[config.mk]
export PLATFORM = ihp-sg13g2
export DESIGN_NAME = arb_mux_reg
export DESIGN_NICKNAME = d
export VERILOG_FILES = /design/src/rtl/mux_pkg.sv /design/src/rtl/rr_arbiter.sv /design/src/rtl/arb_mux_reg.sv
export SDC_FILE = /design/constraint.sdc
export NUM_CORES = 1
export LEC_CHECK = 0
export BUFFER_PORTS_ARGS = -buffer_cell sg13g2_buf_4
export CAP_MARGIN = 20
export CORE_AREA = 22 22 85 88
export CTS_BUF_LIST = sg13g2_buf_2
export CTS_CLUSTER_DIAMETER = 100
export DETAILED_ROUTE_END_ITERATION = 7
export DIE_AREA = 0 0 107 110
export PLACE_DENSITY_LB_ADDON = 0.3
export SLEW_MARGIN = 20
export SYNTH_ARGS = -nofsm -noshare
export SYNTH_HDL_FRONTEND = slang
export SYNTH_HIERARCHICAL = 1
export SYNTH_SLANG_ARGS = --single-unit
[constraint.sdc]
create_clock -name clk -period 3.46 [get_ports clk]
set_input_delay 0.346 -clock clk [delete_from_list [all_inputs] [get_ports clk]]
set_output_delay 0.346 -clock clk [all_outputs]
set_load 0.01 [all_outputs]
[src/rtl/mux_pkg.sv]
// Shared types and helpers for the arbitrated registered multiplexer.
package mux_pkg;

    typedef enum logic {ARB_FIXED, ARB_RR} arb_mode_t;

    // Widest request vector onehot2idx can encode; callers zero-extend to this.
    localparam int unsigned MAX_N = 64;

    function automatic int unsigned onehot2idx(input logic [MAX_N-1:0] oh);
        int unsigned idx;
        idx = 0;
        for (int unsigned i = 0; i < MAX_N; i++) begin
            if (oh[i]) idx |= i;
        end
        return idx;
    endfunction

endpackage

[src/rtl/rr_arbiter.sv]
// One-hot arbiter with selectable fixed-priority or round-robin policy.
// The round-robin pointer moves past the winner only when the grant is used.
module rr_arbiter
    import mux_pkg::*;
#(
    parameter int unsigned N    = 4,
    parameter arb_mode_t   MODE = ARB_RR,
    localparam int unsigned IW  = $clog2(N)
) (
    input  logic          clk,
    input  logic          rst_n,
    input  logic [N-1:0]  req,
    input  logic          adv,
    output logic [N-1:0]  gnt,
    output logic [IW-1:0] gnt_idx
);

    logic [IW-1:0] ptr_q;
    logic [IW-1:0] ptr_d;
    logic [IW-1:0] cand;
    logic          found;

    // Scan N candidates starting at the pointer (or at 0 for fixed priority).
    always_comb begin
        gnt   = '0;
        found = 1'b0;
        cand  = '0;
        for (int unsigned k = 0; k < N; k++) begin
            cand = (MODE == ARB_RR) ? IW'((32'(ptr_q) + k) % N) : IW'(k);
            if (!found && req[cand]) begin
                gnt[cand] = 1'b1;
                found     = 1'b1;
            end
        end
    end

    assign gnt_idx = IW'(onehot2idx(MAX_N'(gnt)));

    always_comb begin
        ptr_d = ptr_q;
        if (adv) begin
            ptr_d = (gnt_idx == IW'(N - 1)) ? '0 : gnt_idx + 1'b1;
        end
    end

    always_ff @(posedge clk or negedge rst_n) begin
        if (!rst_n) begin
            ptr_q <= '0;
        end else begin
            ptr_q <= ptr_d;
        end
    end

endmodule

[src/rtl/arb_mux_reg.sv]
// Registered N:1 multiplexer with valid/ready per channel, built-in arbitration
// and a one-deep output register that supports back-to-back transfers.
module arb_mux_reg
    import mux_pkg::*;
#(
    parameter int unsigned W    = 4,
    parameter int unsigned N    = 4,
    parameter arb_mode_t   MODE = ARB_RR,
    localparam int unsigned IW  = $clog2(N)
) (
    input  logic           clk,
    input  logic           rst_n,
    input  logic [N-1:0]   in_valid,
    input  logic [N*W-1:0] in_data,
    output logic [N-1:0]   in_ready,
    output logic           out_valid,
    output logic [W-1:0]   out_data,
    output logic [IW-1:0]  out_ch,
    input  logic           out_ready
);

    logic [N-1:0]  gnt;
    logic [IW-1:0] gnt_idx;
    logic          load;
    logic          xfer;
    logic [W-1:0]  mux_data;

    logic          out_valid_q, out_valid_d;
    logic [W-1:0]  out_data_q,  out_data_d;
    logic [IW-1:0] out_ch_q,    out_ch_d;

    rr_arbiter #(
        .N    (N),
        .MODE (MODE)
    ) u_arb (
        .clk     (clk),
        .rst_n   (rst_n),
        .req     (in_valid),
        .adv     (xfer),
        .gnt     (gnt),
        .gnt_idx (gnt_idx)
    );

    assign load = !out_valid_q || out_ready;
    // Gating with rst_n keeps every producer stalled while reset is held.
    assign in_ready = gnt & {N{load & rst_n}};
    assign xfer     = |in_ready;

    always_comb begin
        mux_data = '0;
        for (int unsigned i = 0; i < N; i++) begin
            mux_data |= in_data[i*W +: W] & {W{gnt[i]}};
        end
    end

    always_comb begin
        out_valid_d = out_valid_q;
        out_data_d  = out_data_q;
        out_ch_d    = out_ch_q;
        if (load) begin
            out_valid_d = xfer;
            if (xfer) begin
                out_data_d = mux_data;
                out_ch_d   = gnt_idx;
            end
        end
    end

    always_ff @(posedge clk or negedge rst_n) begin
        if (!rst_n) begin
            out_valid_q <= 1'b0;
            out_data_q  <= '0;
            out_ch_q    <= '0;
        end else begin
            out_valid_q <= out_valid_d;
            out_data_q  <= out_data_d;
            out_ch_q    <= out_ch_d;
        end
    end

    assign out_valid = out_valid_q;
    assign out_data  = out_data_q;
    assign out_ch    = out_ch_q;

endmodule

==> reports/qor.txt, run 1 <==
Status = complete, no violations
Clk pwr share = 0.083
Max-fanout violation count = 0
Clk_skew = 0.00528 ns
Synth top area cells = dfrbpq_1, mux2_1, a22oi_1
Max-Cap Viols = 0
Cell area after layout = 1600 um2
P_int = 345 uW
Ant. Diodes = 0
Routed wire per std cell = 25.9 um
Fin Setup TNS = 0 ns
Cts bufs inserted = 3
Gr usage total = 0.0360
Routed length on Metal2 = 1590 um
RSZ-0062 raised after global routing = no
# resized after CTS = 0
Net Sw Power = 137 uW
Largest net degree at the start of global routing = 9
1st-iter DRT viols = 23
Min-delay worst type = reg -> reg
Synth cell types = 19
Top cells by count, synth = a22oi_1, dfrbpq_1, nand2_1
CTS tree = built
Num tapcells = 0
Via-to-Cell Ratio = 5.55
Multi-input gate area = 601 um2
Dominant synthesized flop cell = dfrbpq_1
Detail Route Metal4 WL = 5 um
Seq pwr share = 0.482
Final nets = 137
Clock Tree Buf Depth = 2
Slew HR = 0.844
Startpoint types = register
Avg Cell Area, Syn = 15.0 um2
Routed wire length = 2930 um
Area of the mapped netlist = 1140 um2
Post-Syn Instances = 76
Filler Cells Inserted = 255
Metal3 GRT Util = 0.0573
Vias in the first global route = 686
Syn Nets = 99
Root buffer selected by CTS = buf_2
Synth area leader = dfrbpq_1
Clock latency on the worst-skew pair = 0.15 ns
FP Rows = 17
Number of synthesized register bits = 9
Actual slew at the worst max-slew pin = 0.390 ns
Final HPWL DP = 2510 um
Metal2 Resource Use GR = 0.0903
Global routing's busiest layer = Metal2
Crit path required time = 3.50 ns
Post-route DRC = 0
GRT Residual Overflow = 0
Placed cell areas = 1570 um2
VDD IR max = 5.36 mV
Setup Fix Bufs, Post-CTS = 0
Share of layout cells above drive strength 1 = 0.336
Switching share of power = 0.284
Metal4 Resource Use GR = 0
Vias = 627
Worst path arrival time = 2.01 ns
Die X = 107 um
Antenna violations before repair = 0
Area Growth Syn to Fin = 40.0%
CTS H-tree depth = 1
Detailed Routing Iterations Pass 1 = 4
Hold Violations, Final = 0
Starting Density = 0.283
Post-synthesis sequential area ratio = 0.386
Slew Limit Fails = 0
Port Buffer Count = 33
CP endpoint kind = register
First-pass GRT wire length = 4530 um
Pleak = 164 nW
Synth top area share = 0.386
Critical path class = reg -> reg
Setup Viol. Count Final = 0
Peak Freq = 509 MHz
Metal3 WL = 1330 um
Worst Path Max Fanout = 8
Io pins = 34
CTS clock-pin slew for the worst setup and hold paths = 0.06 ns
PD cells = 301 nW/um2
Period utilisation layout = 0.568
Final period demand of the worst path = 1.96 ns
Warning count from the yosys run = 4
GPL Wtd Cong = 0.510
DRT antenna net count = 0
Sink Count = 9
Die area = 11800 um2
Comb power frac = 0.434
Reg area = 441 um2
Die Y = 110 um
Core Region = 4040 um2
Hold-fix buffers, CTS = 0
[registers in the layout (all words and copies together) (netlist names)]
| register | cells |
|---|---|
| out_ch | 2 |
| out_data | 4 |
| out_valid | 1 |
| u_arb/ptr_q | 2 |
[layout by cell type (no fill, tap or decap), drive strengths merged]
| cell type | n |
|---|---|
| buf | 38 |
| a22oi | 9 |
| dfrbpq | 9 |
| nand2 | 8 |
| o21ai | 7 |
| and2 | 6 |
| mux2 | 6 |
| nor2 | 6 |
| a21oi | 6 |
| inv | 6 |
| nand2b | 5 |
| nand3 | 2 |
| or4 | 1 |
| nor2b | 1 |
| or2 | 1 |
| nor3 | 1 |
| a21o | 1 |
[metal layers]
metal | up-vias | part of all wire
Metal1 | 348 | -
Metal2 | 277 | 0.54
Metal3 | 2 | 0.45
Metal4 | 0 | 0.0017
Metal5 | - | 0
[worst max-delay path: stages, from the launching register on]
cell and delay (ns):
dfrbpq_1 0.24, buf_1 0.18, and2_1 0.12, o21ai_1 0.06, a21oi_1 0.24, or4_1 0.18, nand3_1 0.34, inv_1 0.20
nand3_1 0.12, o21ai_1 0.10, a21o_1 0.09
[worst paths after layout]
kind / startpoint / endpoint / slack [ns] / cells past startpoint
max in group asynchronous: rst_n / out_data[1]$_DFFE_PN0P_ / 2.80 / 2
worst max register to register: u_arb/ptr_q[1]$_DFFE_PN0P_ / u_arb/ptr_q[1]$_DFFE_PN0P_ / 1.50 / 10
worst min register to register: out_data[2]$_DFFE_PN0P_ / out_data[2]$_DFFE_PN0P_ / 0.33 / 1
worst max-delay path: u_arb/ptr_q[1]$_DFFE_PN0P_ / u_arb/ptr_q[1]$_DFFE_PN0P_ / 1.50 / 10
worst min-delay path: out_data[2]$_DFFE_PN0P_ / out_data[2]$_DFFE_PN0P_ / 0.33 / 1
min in group asynchronous: rst_n / out_valid$_DFFE_PN0P_ / 0.37 / 1
[power by group through the flow]
stage	combinational (mW)	clock, mW	sequential (mW)
after floorplan	0.140	0	0.236
after global placement	0.211	0	0.235
after detailed placement	0.213	0	0.236
after CTS	0.214	0.0415	0.234
after global routing	0.234	0.0457	0.238
final	0.209	0.0402	0.232
[layout make-up]
type,count,share of cell area
Clock buffer,3,0.0170
Clock inverter,1,0.00340
Inverter,5,0.0204
Multi-Input combinational cell,60,0.375
Sequential cell,9,0.276
Timing Repair Buffer,35,0.308
[through the flow]
stage | total power [mW] | hold slack, ns | utilization | instances | worst slack, ns
global route | 0.518 | 0.345 | 0.396 | 113 | 1.28
CTS | 0.490 | 0.329 | 0.396 | 113 | 1.48
detailed placement | 0.450 | 0.313 | 0.388 | 109 | 1.42
finish | 0.482 | 0.327 | 0.396 | 113 | 1.50
global placement | 0.446 | 0.313 | 0.388 | 109 | 1.56
floorplan | 0.377 | 0.314 | - | 76 | 2.00
[logic make-up (layout without fill, tap and decap cells)]
kind of cell	count (synthesis)	after routing	synth area share
AND/OR/NAND/NOR	31	31	0.230
AO/OA/AOI/OAI	23	23	0.200
multiplexers	6	6	0.0953
buffers and inverters	7	44	0.0889
flip-flops	9	9	0.386
Power figures use the tool's default switching activity.
==> run 2, diff against run 1 <==
==> constraint.sdc (replaced) <==
create_clock -name clk -period 1.9 [get_ports clk]
set_input_delay 0.19 -clock clk [delete_from_list [all_inputs] [get_ports clk]]
set_output_delay 0.19 -clock clk [all_outputs]
set_load 0.01 [all_outputs]
==> run 2 against run 1 <==
  * Hold slack worse by 0.12 ns
  * Via count is 10% higher
  * First-iteration DRC count is 13% higher
  * Final cell count is 3.5% higher
  * Register-to-register slack worse by 1.0 ns
  * Critical path depth is 2 lower
  * Die area stayed put
  * Combinational power is 88% higher
  * Worst setup slack worse by 1.0 ns
  * Clock power is 98% higher
  * Critical path type unchanged
==> reports/qor.txt, run 2 (synthesis results as in run 1) <==
FF-to-FF Start = u_arb/ptr_q[1]$_DFFE_PN0P_ (unchanged)
Antenna violations before repair = 0 (unchanged)
# placed instances = 113 (was 109)
Final nets = 141 (was 137)
Clock Tree Buf Depth = 2 (unchanged)
DRT antenna net count = 0 (unchanged)
Setup slack after placement = 0.449 ns (was 1.42 ns)
Cts bufs inserted = 3 (unchanged)
PD cells = 550 nW/um2 (was 301 nW/um2)
CTS clock-pin slew for the worst setup and hold paths = 0.07 ns (was 0.06 ns)
Area Growth Syn to Fin = 42.5% (was 40.0%)
FP Rows = 17 (unchanged)
Min-delay worst type = in -> async (was reg -> reg)
RR Endpoint = out_data[0]$_DFFE_PN0P_ (was u_arb/ptr_q[1]$_DFFE_PN0P_)
Status = complete, no violations (unchanged)
Hold WS = 0.211 ns (was 0.327 ns)
Peak Freq = 697 MHz (was 509 MHz)
First-pass GRT wire length = 4610 um (was 4530 um)
1st-iter DRT viols = 26 (was 23)
Most common cell after layout, fill and taps aside = buf_4 (unchanged)
Post-Layout Cell Count = 117 (was 113)
Share of layout cells above drive strength 1 = 0.325 (was 0.336)
Metal3 WL = 1370 um (was 1330 um)
Worst path arrival time = 1.48 ns (was 2.01 ns)
Vias in the first global route = 670 (was 686)
Io pins = 34 (unchanged)
Period utilisation layout = 0.755 (was 0.568)
Pwr Total = 896 uW (was 482 uW)
Routed length on Metal2 = 1650 um (was 1590 um)
Detail Route Metal4 WL = 38 um (was 5 um)
Die X = 107 um (unchanged)
Max-fanout violation count = 0 (unchanged)
Slew Limit Fails = 0 (unchanged)
Commonest cells after routing, fill and taps aside = buf_4, a22oi_1, dfrbpq_1 (unchanged)
RSZ-0062 raised after global routing = no (unchanged)
Sink Count = 9 (unchanged)
Die Y = 110 um (unchanged)
Port Buffer Count = 33 (unchanged)
Worst Path Max Fanout = 7 (was 8)
Largest net degree at the start of global routing = 9 (unchanged)
Routed wire per std cell = 26.1 um (was 25.9 um)
GPL Wtd Cong = 0.507 (was 0.510)
CTS tree = built (unchanged)
Fin worst setup slack = 0.465 ns (was 1.50 ns)
Crit path required time = 1.95 ns (was 3.50 ns)
Starting Density = 0.283 (unchanged)
Startpoint types = register (unchanged)
Root buffer selected by CTS = buf_2 (unchanged)
Final period demand of the worst path = 1.43 ns (was 1.96 ns)
Fin Setup TNS = 0 ns (unchanged)
GRT Residual Overflow = 0 (unchanged)
VDD IR max = 5.59 mV (was 5.36 mV)
Detailed Routing Iterations Pass 1 = 4 (unchanged)
Gr usage total = 0.0364 (was 0.0360)
Setup Viol. Count Final = 0 (unchanged)
Num tapcells = 0 (unchanged)
FF-to-FF setup slack = 0.47 ns (was 1.50 ns)
FF-to-FF path depth = 8 (was 10)
CTS H-tree depth = 1 (unchanged)
Vias = 692 (was 627)
Routed wire length = 3060 um (was 2930 um)
Clk_skew = 0.00672 ns (was 0.00528 ns)
CP endpoint kind = register (unchanged)
Placed cell areas = 1600 um2 (was 1570 um2)
Via-to-Cell Ratio = 5.91 (was 5.55)
Hold Violations, Final = 0 (unchanged)
Critical path class = reg -> reg (unchanged)
Core Region = 4040 um2 (unchanged)
Max-Cap Viols = 0 (unchanged)
Ant. Diodes = 0 (unchanged)
Finished Core Util = 0.403 (was 0.396)
Max reg flops = 4 (unchanged)
# resized after CTS = 0 (unchanged)
Crit path launch = u_arb/ptr_q[1]$_DFFE_PN0P_ (unchanged)
Cell area after layout = 1630 um2 (was 1600 um2)
Post-route DRC = 0 (unchanged)
Pleak = 160 nW (was 164 nW)
Clock latency on the worst-skew pair = 0.16 ns (was 0.15 ns)
Final HPWL DP = 2580 um (was 2510 um)
Setup Fix Bufs, Post-CTS = 0 (unchanged)
Hold-fix buffers, CTS = 0 (unchanged)
Actual slew at the worst max-slew pin = 0.236 ns (was 0.390 ns)
Slew HR = 0.906 (was 0.844)
Die area = 11800 um2 (unchanged)
==> run 2: cell count changes in the layout (fill, tap and decap cells not counted), sizes merged <==
cell / before / now
buf: 38 / 42
==> run 2: metal layers <==
metal,share of wire,global-route usage
Metal2,0.54,0.0944
Metal3,0.45,0.0554
Metal4,0.012,0
Metal5,0,0
==> run 2: worst max path at each step <==
stage / to / slack, ns / depth (start not counted)
floorplan: u_arb/ptr_q[1]$_DFFE_PN0P_ / 0.52 / 11
global route: out_data[1]$_DFFE_PN0P_ / 0.34 / 8
CTS: out_data[0]$_DFFE_PN0P_ / 0.46 / 8
global placement: out_data[3]$_DFFE_PN0P_ / 0.50 / 8
finish: out_data[0]$_DFFE_PN0P_ / 0.47 / 8
detailed placement: u_arb/ptr_q[1]$_DFFE_PN0P_ / 0.45 / 10
==> run 2: layout make-up <==
type	count	area, um2
Clock inverter	1	5.44
Multi-Input combinational cell	60	601
Clock buffer	3	27.2
Sequential cell	9	441
Inverter	5	32.7
Fill cell	269	2410
Timing Repair Buffer	39	523
==> run 2: report_power, final <==
part,internal [mW],switching (mW)
logic,0.222,0.171
registers,0.378,0.0453
clock network,0.0331,0.0464
total,0.633,0.262
==> run 2: critical path: stages, from the launching register on <==
cell and delay (ns):
dfrbpq_1 0.26, buf_1 0.17, o21ai_1 0.07, nand2b_1 0.05, a21oi_1 0.08, or4_1 0.21
nand3_1 0.06, buf_1 0.21, mux2_1 0.21
